### src/rtl/rd_burst_seq.sv
// rd_burst_seq: burst sequencer in front of the single-read FSM.
// Turns one (addr, len, wait) command into len start/ws handshakes and a done pulse.
module rd_burst_seq #(
    parameter int ADDR_W = 16,
    parameter int LEN_W  = 8,
    parameter int WAIT_W = 4
) (
    input  logic              clk,
    input  logic              rst,
    input  logic              cmd_valid,
    output logic              cmd_ready,
    input  logic [ADDR_W-1:0] cmd_addr,
    input  logic [LEN_W-1:0]  cmd_len,
    input  logic [WAIT_W-1:0] cmd_wait,
    output logic              start,
    output logic              ws,
    input  logic              rd,
    input  logic              ds,
    output logic [ADDR_W-1:0] rd_addr,
    output logic              busy,
    output logic              done,
    output logic              err
);

    typedef enum logic [1:0] {S_IDLE, S_ISSUE, S_WAIT} state_t;

    state_t            state, state_nxt;
    logic [LEN_W-1:0]  remaining;
    logic [WAIT_W-1:0] wait_lat;
    logic [WAIT_W-1:0] wcnt;
    logic              phase;
    logic              accept, last_ds;
    logic              start_nxt, busy_nxt, done_nxt, err_nxt;

    always_comb begin
        // NOTE: every signal written here gets a default first, so no latch can be inferred.
        state_nxt = state;
        cmd_ready = (state == S_IDLE);
        accept    = cmd_valid && cmd_ready;
        ws        = (state == S_WAIT) && rd && phase && (wcnt != '0);
        last_ds   = (state == S_WAIT) && ds && (remaining == LEN_W'(1));

        case (state)
            S_IDLE:  if (accept && cmd_len != '0) state_nxt = S_ISSUE;
            S_ISSUE: state_nxt = S_WAIT;
            S_WAIT:  if (ds) state_nxt = last_ds ? S_IDLE : S_ISSUE;
            default: state_nxt = S_IDLE;
        endcase

        start_nxt = (state_nxt == S_ISSUE);
        busy_nxt  = (state_nxt != S_IDLE);
        done_nxt  = (accept && cmd_len == '0) || last_ds;
        // Protocol violations are only reported; sequencing carries on regardless.
        err_nxt   = err || (ds && state != S_WAIT) || (rd && state == S_IDLE) || (ds && rd);
    end

    // NOTE: sequential state uses non-blocking assignments so every register sees pre-edge values.
    always_ff @(posedge clk or posedge rst) begin
        if (rst) begin
            state <= S_IDLE;
            start <= 1'b0;
            busy  <= 1'b0;
            done  <= 1'b0;
            err   <= 1'b0;
        end else begin
            state <= state_nxt;
            start <= start_nxt;
            busy  <= busy_nxt;
            done  <= done_nxt;
            err   <= err_nxt;
        end
    end

    always_ff @(posedge clk or posedge rst) begin
        if (rst) begin
            remaining <= '0;
            wait_lat  <= '0;
            wcnt      <= '0;
            phase     <= 1'b0;
            rd_addr   <= '0;
        end else begin
            case (state)
                S_IDLE: begin
                    if (accept) begin
                        remaining <= cmd_len;
                        wait_lat  <= cmd_wait;
                        if (cmd_len != '0) rd_addr <= cmd_addr;
                    end
                end
                S_ISSUE: begin
                    wcnt  <= wait_lat;
                    phase <= 1'b0;
                end
                S_WAIT: begin
                    // phase tracks READ (0) / DLY (1) of the read FSM while rd is high.
                    if (rd) phase <= ~phase;
                    if (ws) wcnt <= wcnt - WAIT_W'(1);
                    if (ds) begin
                        remaining <= remaining - LEN_W'(1);
                        if (!last_ds) rd_addr <= rd_addr + ADDR_W'(1);
                    end
                end
                default: ;
            endcase
        end
    end

endmodule
### config.mk
export PLATFORM = ihp-sg13g2
export DESIGN_NAME = rd_burst_seq
export DESIGN_NICKNAME = d
export VERILOG_FILES = /design/src/rtl/rd_burst_seq.sv
export SDC_FILE = /design/constraint.sdc
export NUM_CORES = 1
export LEC_CHECK = 0
export BUFFER_PORTS_ARGS = -buffer_cell sg13g2_buf_2
export CORE_ASPECT_RATIO = 0.8
export CORE_MARGIN = 20
export CORE_UTILIZATION = 40
export CTS_BUF_LIST = sg13g2_buf_4
export CTS_CLUSTER_DIAMETER = 30
export CTS_CLUSTER_SIZE = 6
export DETAILED_ROUTE_END_ITERATION = 10
export PLACE_DENSITY = 0.62
export SLEW_MARGIN = 20
export SYNTH_ARGS = -nofsm -noshare
export SYNTH_HDL_FRONTEND = slang
export SYNTH_SLANG_ARGS = --single-unit
### constraint.sdc
create_clock -name clk -period 3.1 [get_ports clk]
set_clock_uncertainty 0.1 [all_clocks]
set_input_delay 0.31 -clock clk [delete_from_list [all_inputs] [get_ports clk]]
set_output_delay 0.31 -clock clk [all_outputs]
set_load 0.02 [all_outputs]
==> impl_metrics.xml, run 1 <==
<?xml version="1.0" encoding="UTF-8"?>
<metrics>
  <group name="status">
    <metric name="outcome" unit="">complete, no violations</metric>
  </group>
  <group name="sta">
    <metric name="fmax" unit="GHz">0.529</metric>
    <metric name="grt_setup_unrepaired" unit="">false</metric>
    <metric name="hold_viol" unit="">0</metric>
    <metric name="drv_fanout" unit="">0</metric>
    <metric name="layout_worst_path_cycle_share" unit="%">61.0</metric>
    <metric name="finalMaxSlewViolations" unit="">0</metric>
    <metric name="setup-tns-final" unit="ns">0</metric>
    <metric name="timing_worst_slew_pin_value" unit="ns">0.445</metric>
    <metric name="min_period" unit="ns">1.89</metric>
    <metric name="slew_headroom" unit="%">82.2</metric>
    <metric name="report.final.setup_viol" unit="">0</metric>
  </group>
  <group name="detailed_routing">
    <metric name="wl_metal2" unit="um">4290</metric>
    <metric name="drcViolationCount" unit="">0</metric>
    <metric name="drt-total-wl" unit="um">8680</metric>
    <metric name="vias" unit="">2142</metric>
    <metric name="routed-wl-metal4" unit="um">67</metric>
    <metric name="drt_pre_antenna_iters" unit="">4</metric>
    <metric name="detailedRoute.firstIterationViolations" unit="">113</metric>
    <metric name="dr_wl_metal3" unit="um">4320</metric>
    <metric name="drt.antenna.violating_nets" unit="">0</metric>
    <metric name="route.detailed.vias_per_inst" unit="">6.26</metric>
    <metric name="detailed_route_wire_length_per_cell" unit="um">25.4</metric>
  </group>
  <group name="cts">
    <metric name="tritoncts_num_sinks" unit="">38</metric>
    <metric name="tritoncts.num_buffers" unit="">9</metric>
    <metric name="cts_hold_buf" unit="">0</metric>
    <metric name="cts_tree" unit="">built</metric>
    <metric name="max-clock-path-buffers" unit="">2</metric>
    <metric name="cts.clk_slew.worst_paths" unit="ns">0.04</metric>
    <metric name="number_of_cells_upsized_or_downsized_after_cts" unit="">0</metric>
    <metric name="ctsHtreeMaxLevel" unit="">3</metric>
    <metric name="cts_post_setup_buffers_inserted" unit="">0</metric>
    <metric name="clock_root_cell" unit="">buf_4</metric>
    <metric name="worstSkewPairLatency" unit="ns">0.23</metric>
  </group>
  <group name="floorplan">
    <metric name="fp.dieH" unit="um">130</metric>
    <metric name="initial_core_util" unit="%">41.6</metric>
    <metric name="floorplan.rows" unit="">23</metric>
    <metric name="total_i_o_pin_count" unit="">55</metric>
    <metric name="floorplan.die_area" unit="sq mm">0.0198</metric>
    <metric name="n_tap_cell" unit="">0</metric>
    <metric name="core_area" unit="sq mm">0.00972</metric>
    <metric name="horizontal_die_dimension" unit="um">152</metric>
  </group>
  <group name="worst_setup_path">
    <metric name="cp_cell_sequence" unit="">buf_1 -&gt; nor2_2 -&gt; and2_1 -&gt; a22oi_1 -&gt; buf_1 -&gt; buf_1 -&gt; buf_1 -&gt; o21ai_1 -&gt; o21ai_1</metric>
    <metric name="path_common_cell" unit="">buf_1</metric>
    <metric name="timing.critical_path.arrival" unit="ns">1.89</metric>
    <metric name="critical_path.slowest_cell" unit="">a22oi_1</metric>
    <metric name="crit_path_start_kind" unit="">register</metric>
    <metric name="setup_cp_type" unit="">register to register</metric>
    <metric name="endpoint_kind" unit="">register</metric>
    <metric name="cp.required" unit="ns">3.10</metric>
    <metric name="critPathBufInv" unit="">4</metric>
    <metric name="worstSetupStartpoint" unit="">start</metric>
    <metric name="cp_top_family" unit="">buffers and inverters</metric>
    <metric name="timing.rr.start" unit="">start</metric>
    <metric name="largest_stage_delay_on_the_critical_path" unit="ns">0.32</metric>
    <metric name="max_fanout_on_critical_path" unit="">8</metric>
  </group>
  <group name="power">
    <metric name="power_density" unit="mW/mm^2">449</metric>
    <metric name="leakagePower" unit="nW">333</metric>
    <metric name="vdd_ir_drop_max" unit="uV">5190</metric>
  </group>
  <group name="yosys">
    <metric name="synth_area_leaders" unit="">dfrbpq_1, o21ai_1, a21oi_1, a22oi_1, nor2_1</metric>
    <metric name="syn_area" unit="sq mm">0.00405</metric>
    <metric name="avgSynthCellArea" unit="sq um">15.0</metric>
    <metric name="syn-instance-count" unit="">270</metric>
    <metric name="synth_cell_type_count" unit="">27</metric>
    <metric name="syn-num-nets" unit="">303</metric>
    <metric name="seq_area_frac_synth" unit="%">46.0</metric>
    <metric name="synth_seq_cells" unit="">38</metric>
    <metric name="netlist.top_cell.by_area" unit="">dfrbpq_1</metric>
    <metric name="synthesis.yosys.warnings" unit="">1</metric>
    <metric name="synthDominantCellAreaShare" unit="%">46.0</metric>
  </group>
  <group name="place">
    <metric name="dpl.cell_count" unit="">331</metric>
    <metric name="gp_routability_congestion" unit="">0.525</metric>
    <metric name="dp.final_hpwl" unit="um">6850</metric>
    <metric name="numPortBuffers" unit="">54</metric>
  </group>
  <group name="layout">
    <metric name="fin_cells" unit="">342</metric>
    <metric name="multiInputGateArea" unit="sq mm">0.00189</metric>
    <metric name="antennaDiodeCount" unit="">0</metric>
    <metric name="drive_gt1_share" unit="%">20.8</metric>
    <metric name="layout.area.seq" unit="sq mm">0.00186</metric>
    <metric name="final.fill_count" unit="">610</metric>
    <metric name="nNetsFinal" unit="">375</metric>
    <metric name="p_r_area_growth_vs_syn" unit="%">15.1</metric>
    <metric name="utilization" unit="%">47.9</metric>
  </group>
  <group name="global_route">
    <metric name="global_route.usage.total" unit="%">6.16</metric>
    <metric name="grt_first_pass_wirelength" unit="um">14000</metric>
    <metric name="first_global_vias" unit="">2243</metric>
    <metric name="globalRoute.totalOverflow" unit="">0</metric>
    <metric name="grt_antenna_before_repair" unit="">0</metric>
    <metric name="grt_max_degree" unit="">9</metric>
  </group>
  <group name="min_path">
    <metric name="hold_path_class" unit="">input port to register</metric>
    <metric name="worst_hold_startpoint" unit="">cmd_len[0]</metric>
  </group>
  <group name="flow_run">
    <metric name="max_cap_violations" unit="">0</metric>
  </group>
</metrics>
-- metal layers --
metal | share of wire, % | vias to the layer above | global-route usage, %
Metal1 | - | 1130 | -
Metal5 | 0 | - | 0
Metal4 | 0.77 | 0 | 0
Metal2 | 49 | 994 | 14.2
Metal3 | 50 | 18 | 10.7
-- placed cells by master (no fill, tap or decap) --
cell      count
buf_2        54
o21ai_1      44
dfrbpq_1     38
nor2_1       25
buf_1        23
a21oi_1      22
inv_1        20
a22oi_1      17
nand2_1      16
nand4_1       9
or2_1         9
nand3_1       9
buf_4         9
and2_1        8
nor4_1        8
nor3_1        7
a21o_1        5
mux2_1        4
nand2b_1      4
nor4_2        3
nor3_2        2
nor2b_1       2
nand2b_2      1
nor2_2        1
inv_2         1
and3_1        1
-- worst paths after layout --
path	to	slack, ns	cells past startpoint
max	rd_addr[12]	1.21	9
min	remaining[0]	0.16	3
max reg2reg	rd_addr[12]	1.21	9
min reg2reg	wcnt[3]	0.20	2
max in group asynchronous	remaining[7]	2.12	4
min in group asynchronous	rd_addr[11]	0.27	2
-- area by class of cell --
| class | count | area share (%) |
|---|---|---|
| inverters | 19 | 2.26 |
| clock inverters | 2 | 0.234 |
| flip-flops and latches | 38 | 40.0 |
| clock buffers | 9 | 2.80 |
| repair buffers | 77 | 14.1 |
| multi-input cells | 197 | 40.6 |
-- sequential cells by signal, indices dropped and copies added (netlist names) --
signal	cells
wcnt	4
done	1
state	1
wait_lat	4
remaining	8
phase	1
start	1
err	1
rd_addr	16
busy	1
-- where the power goes --
group	switching [mW]	internal, mW
Clock	0.117	0.108
Sequential	0.159	0.970
Combinational	0.448	0.290
-- per-stage QoR --
step / hold WS (ns) / instance area (sq um) / setup slack, ns / total power, mW
final: 0.161 / 4660 / 1.21 / 2.09
after global routing: 0.148 / 4660 / 1.04 / 2.23
after CTS: 0.147 / 4660 / 1.20 / 2.10
after detailed placement: 0.193 / 4520 / 1.18 / 1.87
after global placement: 0.181 / 4520 / 1.24 / 1.87
after floorplan: 0.164 / 4050 / 1.82 / 1.65
-- synthesized netlist by cell type, drive strengths merged --
cell type and count:
inv 19, or2 9, mux2 4, buf 16
nand4 9, nor4 11, a22oi 17, nor2 26
nand2b 5, o21ai 44, a21oi 22, nor3 9
and2 8, nand2 16, nand3 9, and3 1
nor2b 2, a21o 5, dfrbpq 38
-- worst reg2reg max path, delay by kind of cell (launching register included) --
kind | cells | stage delay, ns
and+or+nand+nor | 2 | 0.26
AOI/OAI and AO/OA | 3 | 0.47
buffers and inverters | 4 | 0.73
DFF | 1 | 0.22
-- cell families (layout without fill, tap and decap cells) --
kind of cell,Yosys count,count (layout),synth area share (%)
flops,38,38,46.0
mux,4,4,1.79
buf+inv,35,107,7.22
simple gates,105,105,24.0
compound gates,88,88,20.9
(Power assumes the default switching activity.)
==> inputs of run 2 (changes only) <==
- clock period: 3.1 -> 1.75 ns (I/O delays scaled with it)
==> run 2 against run 1 <==
Effect of this change:
- power up 78%
- count of clock-buffer cells in the layout unchanged
- non-clock buffer count up 6
- sequential share of layout area down 0.42 points
- critical path type unchanged
- global-route usage about the same
- design area up 1.1%
- combinational power up 83%
- register-to-register slack worse by 0.89 ns
- routed wire length up 1.5%
==> impl_metrics.xml, run 2 (same netlist as run 1, synthesis figures left out) <==
<?xml version="1.0" encoding="UTF-8"?>
<metrics>
  <group name="status">
    <metric name="outcome" unit="">complete, no violations</metric>
  </group>
  <group name="global_route">
    <metric name="first_global_vias" unit="">2190</metric>
    <metric name="grt_antenna_before_repair" unit="">0</metric>
    <metric name="globalRoute.totalOverflow" unit="">0</metric>
    <metric name="global_route.usage.total" unit="%">6.14</metric>
    <metric name="grt_first_pass_wirelength" unit="um">13800</metric>
    <metric name="grt_max_degree" unit="">9</metric>
  </group>
  <group name="place">
    <metric name="dp.final_hpwl" unit="um">6960</metric>
    <metric name="gp_routability_congestion" unit="">0.529</metric>
    <metric name="dpl.cell_count" unit="">337</metric>
    <metric name="numPortBuffers" unit="">54</metric>
    <metric name="setup_slack_at_placement" unit="ns">0.308</metric>
  </group>
  <group name="layout">
    <metric name="nNetsFinal" unit="">381</metric>
    <metric name="antennaDiodeCount" unit="">0</metric>
    <metric name="final_common_cell" unit="">buf_2</metric>
    <metric name="largest_register_ffs" unit="">16</metric>
    <metric name="layout_common_cells" unit="">buf_2, o21ai_1, dfrbpq_1</metric>
    <metric name="biggestRegsByFlops" unit="">rd_addr: 16 flops, remaining: 8 flops</metric>
    <metric name="p_r_area_growth_vs_syn" unit="%">16.3</metric>
    <metric name="top_register" unit="">rd_addr</metric>
    <metric name="multiInputGateArea" unit="sq mm">0.00189</metric>
    <metric name="fin_cells" unit="">348</metric>
    <metric name="layout.area.seq" unit="sq mm">0.00186</metric>
    <metric name="final.fill_count" unit="">598</metric>
    <metric name="drive_gt1_share" unit="%">21.3</metric>
  </group>
  <group name="floorplan">
    <metric name="initial_core_util" unit="%">41.6</metric>
    <metric name="floorplan.die_area" unit="sq mm">0.0198</metric>
    <metric name="core_area" unit="sq mm">0.00972</metric>
    <metric name="n_tap_cell" unit="">0</metric>
    <metric name="horizontal_die_dimension" unit="um">152</metric>
    <metric name="fp.dieH" unit="um">130</metric>
    <metric name="total_i_o_pin_count" unit="">55</metric>
    <metric name="floorplan.rows" unit="">23</metric>
  </group>
  <group name="cts">
    <metric name="clock_root_cell" unit="">buf_4</metric>
    <metric name="worstSkewPairLatency" unit="ns">0.24</metric>
    <metric name="max-clock-path-buffers" unit="">2</metric>
    <metric name="cts.clk_slew.worst_paths" unit="ns">0.04</metric>
    <metric name="cts_post_setup_buffers_inserted" unit="">0</metric>
    <metric name="cts_tree" unit="">built</metric>
    <metric name="tritoncts.num_buffers" unit="">9</metric>
    <metric name="tritoncts_num_sinks" unit="">38</metric>
    <metric name="number_of_cells_upsized_or_downsized_after_cts" unit="">0</metric>
    <metric name="ctsHtreeMaxLevel" unit="">3</metric>
    <metric name="cts_hold_buf" unit="">0</metric>
  </group>
  <group name="worst_setup_path">
    <metric name="crit_path_start_kind" unit="">register</metric>
    <metric name="worstReg2RegEnd" unit="">rd_addr[9]</metric>
    <metric name="worst_r2r_path_depth" unit="">7</metric>
    <metric name="reg2reg_slack" unit="ns">0.32</metric>
    <metric name="timing.rr.start" unit="">state[1]</metric>
    <metric name="cp.required" unit="ns">1.77</metric>
    <metric name="max_fanout_on_critical_path" unit="">8</metric>
    <metric name="worstSetupStartpoint" unit="">state[1]</metric>
    <metric name="setup_cp_type" unit="">register to register</metric>
    <metric name="timing.critical_path.arrival" unit="ns">1.45</metric>
    <metric name="endpoint_kind" unit="">register</metric>
  </group>
  <group name="flow_run">
    <metric name="max_cap_violations" unit="">0</metric>
  </group>
  <group name="sta">
    <metric name="hold_viol" unit="">0</metric>
    <metric name="report.final.setup_viol" unit="">0</metric>
    <metric name="finalMaxSlewViolations" unit="">0</metric>
    <metric name="layout_worst_path_cycle_share" unit="%">81.9</metric>
    <metric name="grt_setup_unrepaired" unit="">false</metric>
    <metric name="finalWorstSetupSlack" unit="ns">0.316</metric>
    <metric name="timing_worst_slew_pin_value" unit="ns">0.355</metric>
    <metric name="setup-tns-final" unit="ns">0</metric>
    <metric name="fmax" unit="GHz">0.697</metric>
    <metric name="min_period" unit="ns">1.43</metric>
    <metric name="drv_fanout" unit="">0</metric>
    <metric name="slew_headroom" unit="%">85.9</metric>
  </group>
  <group name="detailed_routing">
    <metric name="drt_pre_antenna_iters" unit="">4</metric>
    <metric name="drcViolationCount" unit="">0</metric>
    <metric name="drt-total-wl" unit="um">8810</metric>
    <metric name="vias" unit="">2149</metric>
    <metric name="route.detailed.vias_per_inst" unit="">6.18</metric>
    <metric name="drt.antenna.violating_nets" unit="">0</metric>
    <metric name="detailedRoute.firstIterationViolations" unit="">91</metric>
    <metric name="detailed_route_wire_length_per_cell" unit="um">25.3</metric>
  </group>
  <group name="min_path">
    <metric name="min_delay_worst_endpoint" unit="">remaining[0]</metric>
    <metric name="hold_depth" unit="">3</metric>
    <metric name="worst_hold_startpoint" unit="">cmd_len[0]</metric>
    <metric name="hold_path_class" unit="">input port to register</metric>
  </group>
  <group name="power">
    <metric name="power_density" unit="mW/mm^2">792</metric>
    <metric name="leakagePower" unit="nW">332</metric>
    <metric name="vdd_ir_drop_max" unit="uV">5530</metric>
    <metric name="power.total" unit="mW">3.73</metric>
  </group>
</metrics>
run 2: changes by cell type in the layout (fill, tap and decap cells not counted):
| cell | delta |
|---|---|
| buf_1 | +3 |
| buf_2 | +3 |
run 2: how the worst max path moves through the flow:
| stage | endpoint | slack [ns] | depth (start not counted) |
|---|---|---|---|
| 2_1_floorplan | rd_addr[5] | 0.47 | 9 |
| 3_3_place_gp | rd_addr[12] | 0.34 | 8 |
| 3_5_place_dp | rd_addr[9] | 0.31 | 8 |
| 4_1_cts | rd_addr[9] | 0.33 | 7 |
| 5_1_grt | rd_addr[10] | 0.25 | 7 |
| 6_report | rd_addr[9] | 0.32 | 7 |
run 2: area by class of cell:
type / instances / share of cell area (%)
clock inverter: 2 / 0.231
clock buffer: 9 / 2.78
inverter: 19 / 2.24
multi-input combinational: 197 / 40.2
sequential: 38 / 39.6
timing repair buffer: 83 / 15.0
run 2: report_power, final:
group	switching (mW)	internal [mW]
sequential	0.268	1.72
clock	0.205	0.192
combinational	0.814	0.531
run 2: worst max-delay path: stages (launching register included):
cell and delay (ns):
dfrbpq_1 0.23, nor2_2 0.11, and2_1 0.23, a22oi_1 0.16
buf_2 0.15, buf_1 0.14, o21ai_1 0.12, o21ai_1 0.06
run 2: layer usage:
metal,track usage [%],share of wire (%),routed length (um),up-vias
Metal5,0,0,0,-
Metal4,0,1.4,123,0
Metal1,-,-,-,1140
Metal2,14.5,50,4410,977
Metal3,10.4,49,4280,32
run 2: metrics by stage:
step | utilization, % | hold WS [ns] | cell area (sq um)
floorplan | - | 0.164 | 4050
global placement | 46.9 | 0.182 | 4570
detailed placement | 46.9 | 0.197 | 4570
CTS | 48.4 | 0.0112 | 4710
global route | 48.4 | 0.00769 | 4710
finish | 48.4 | 0.0185 | 4710
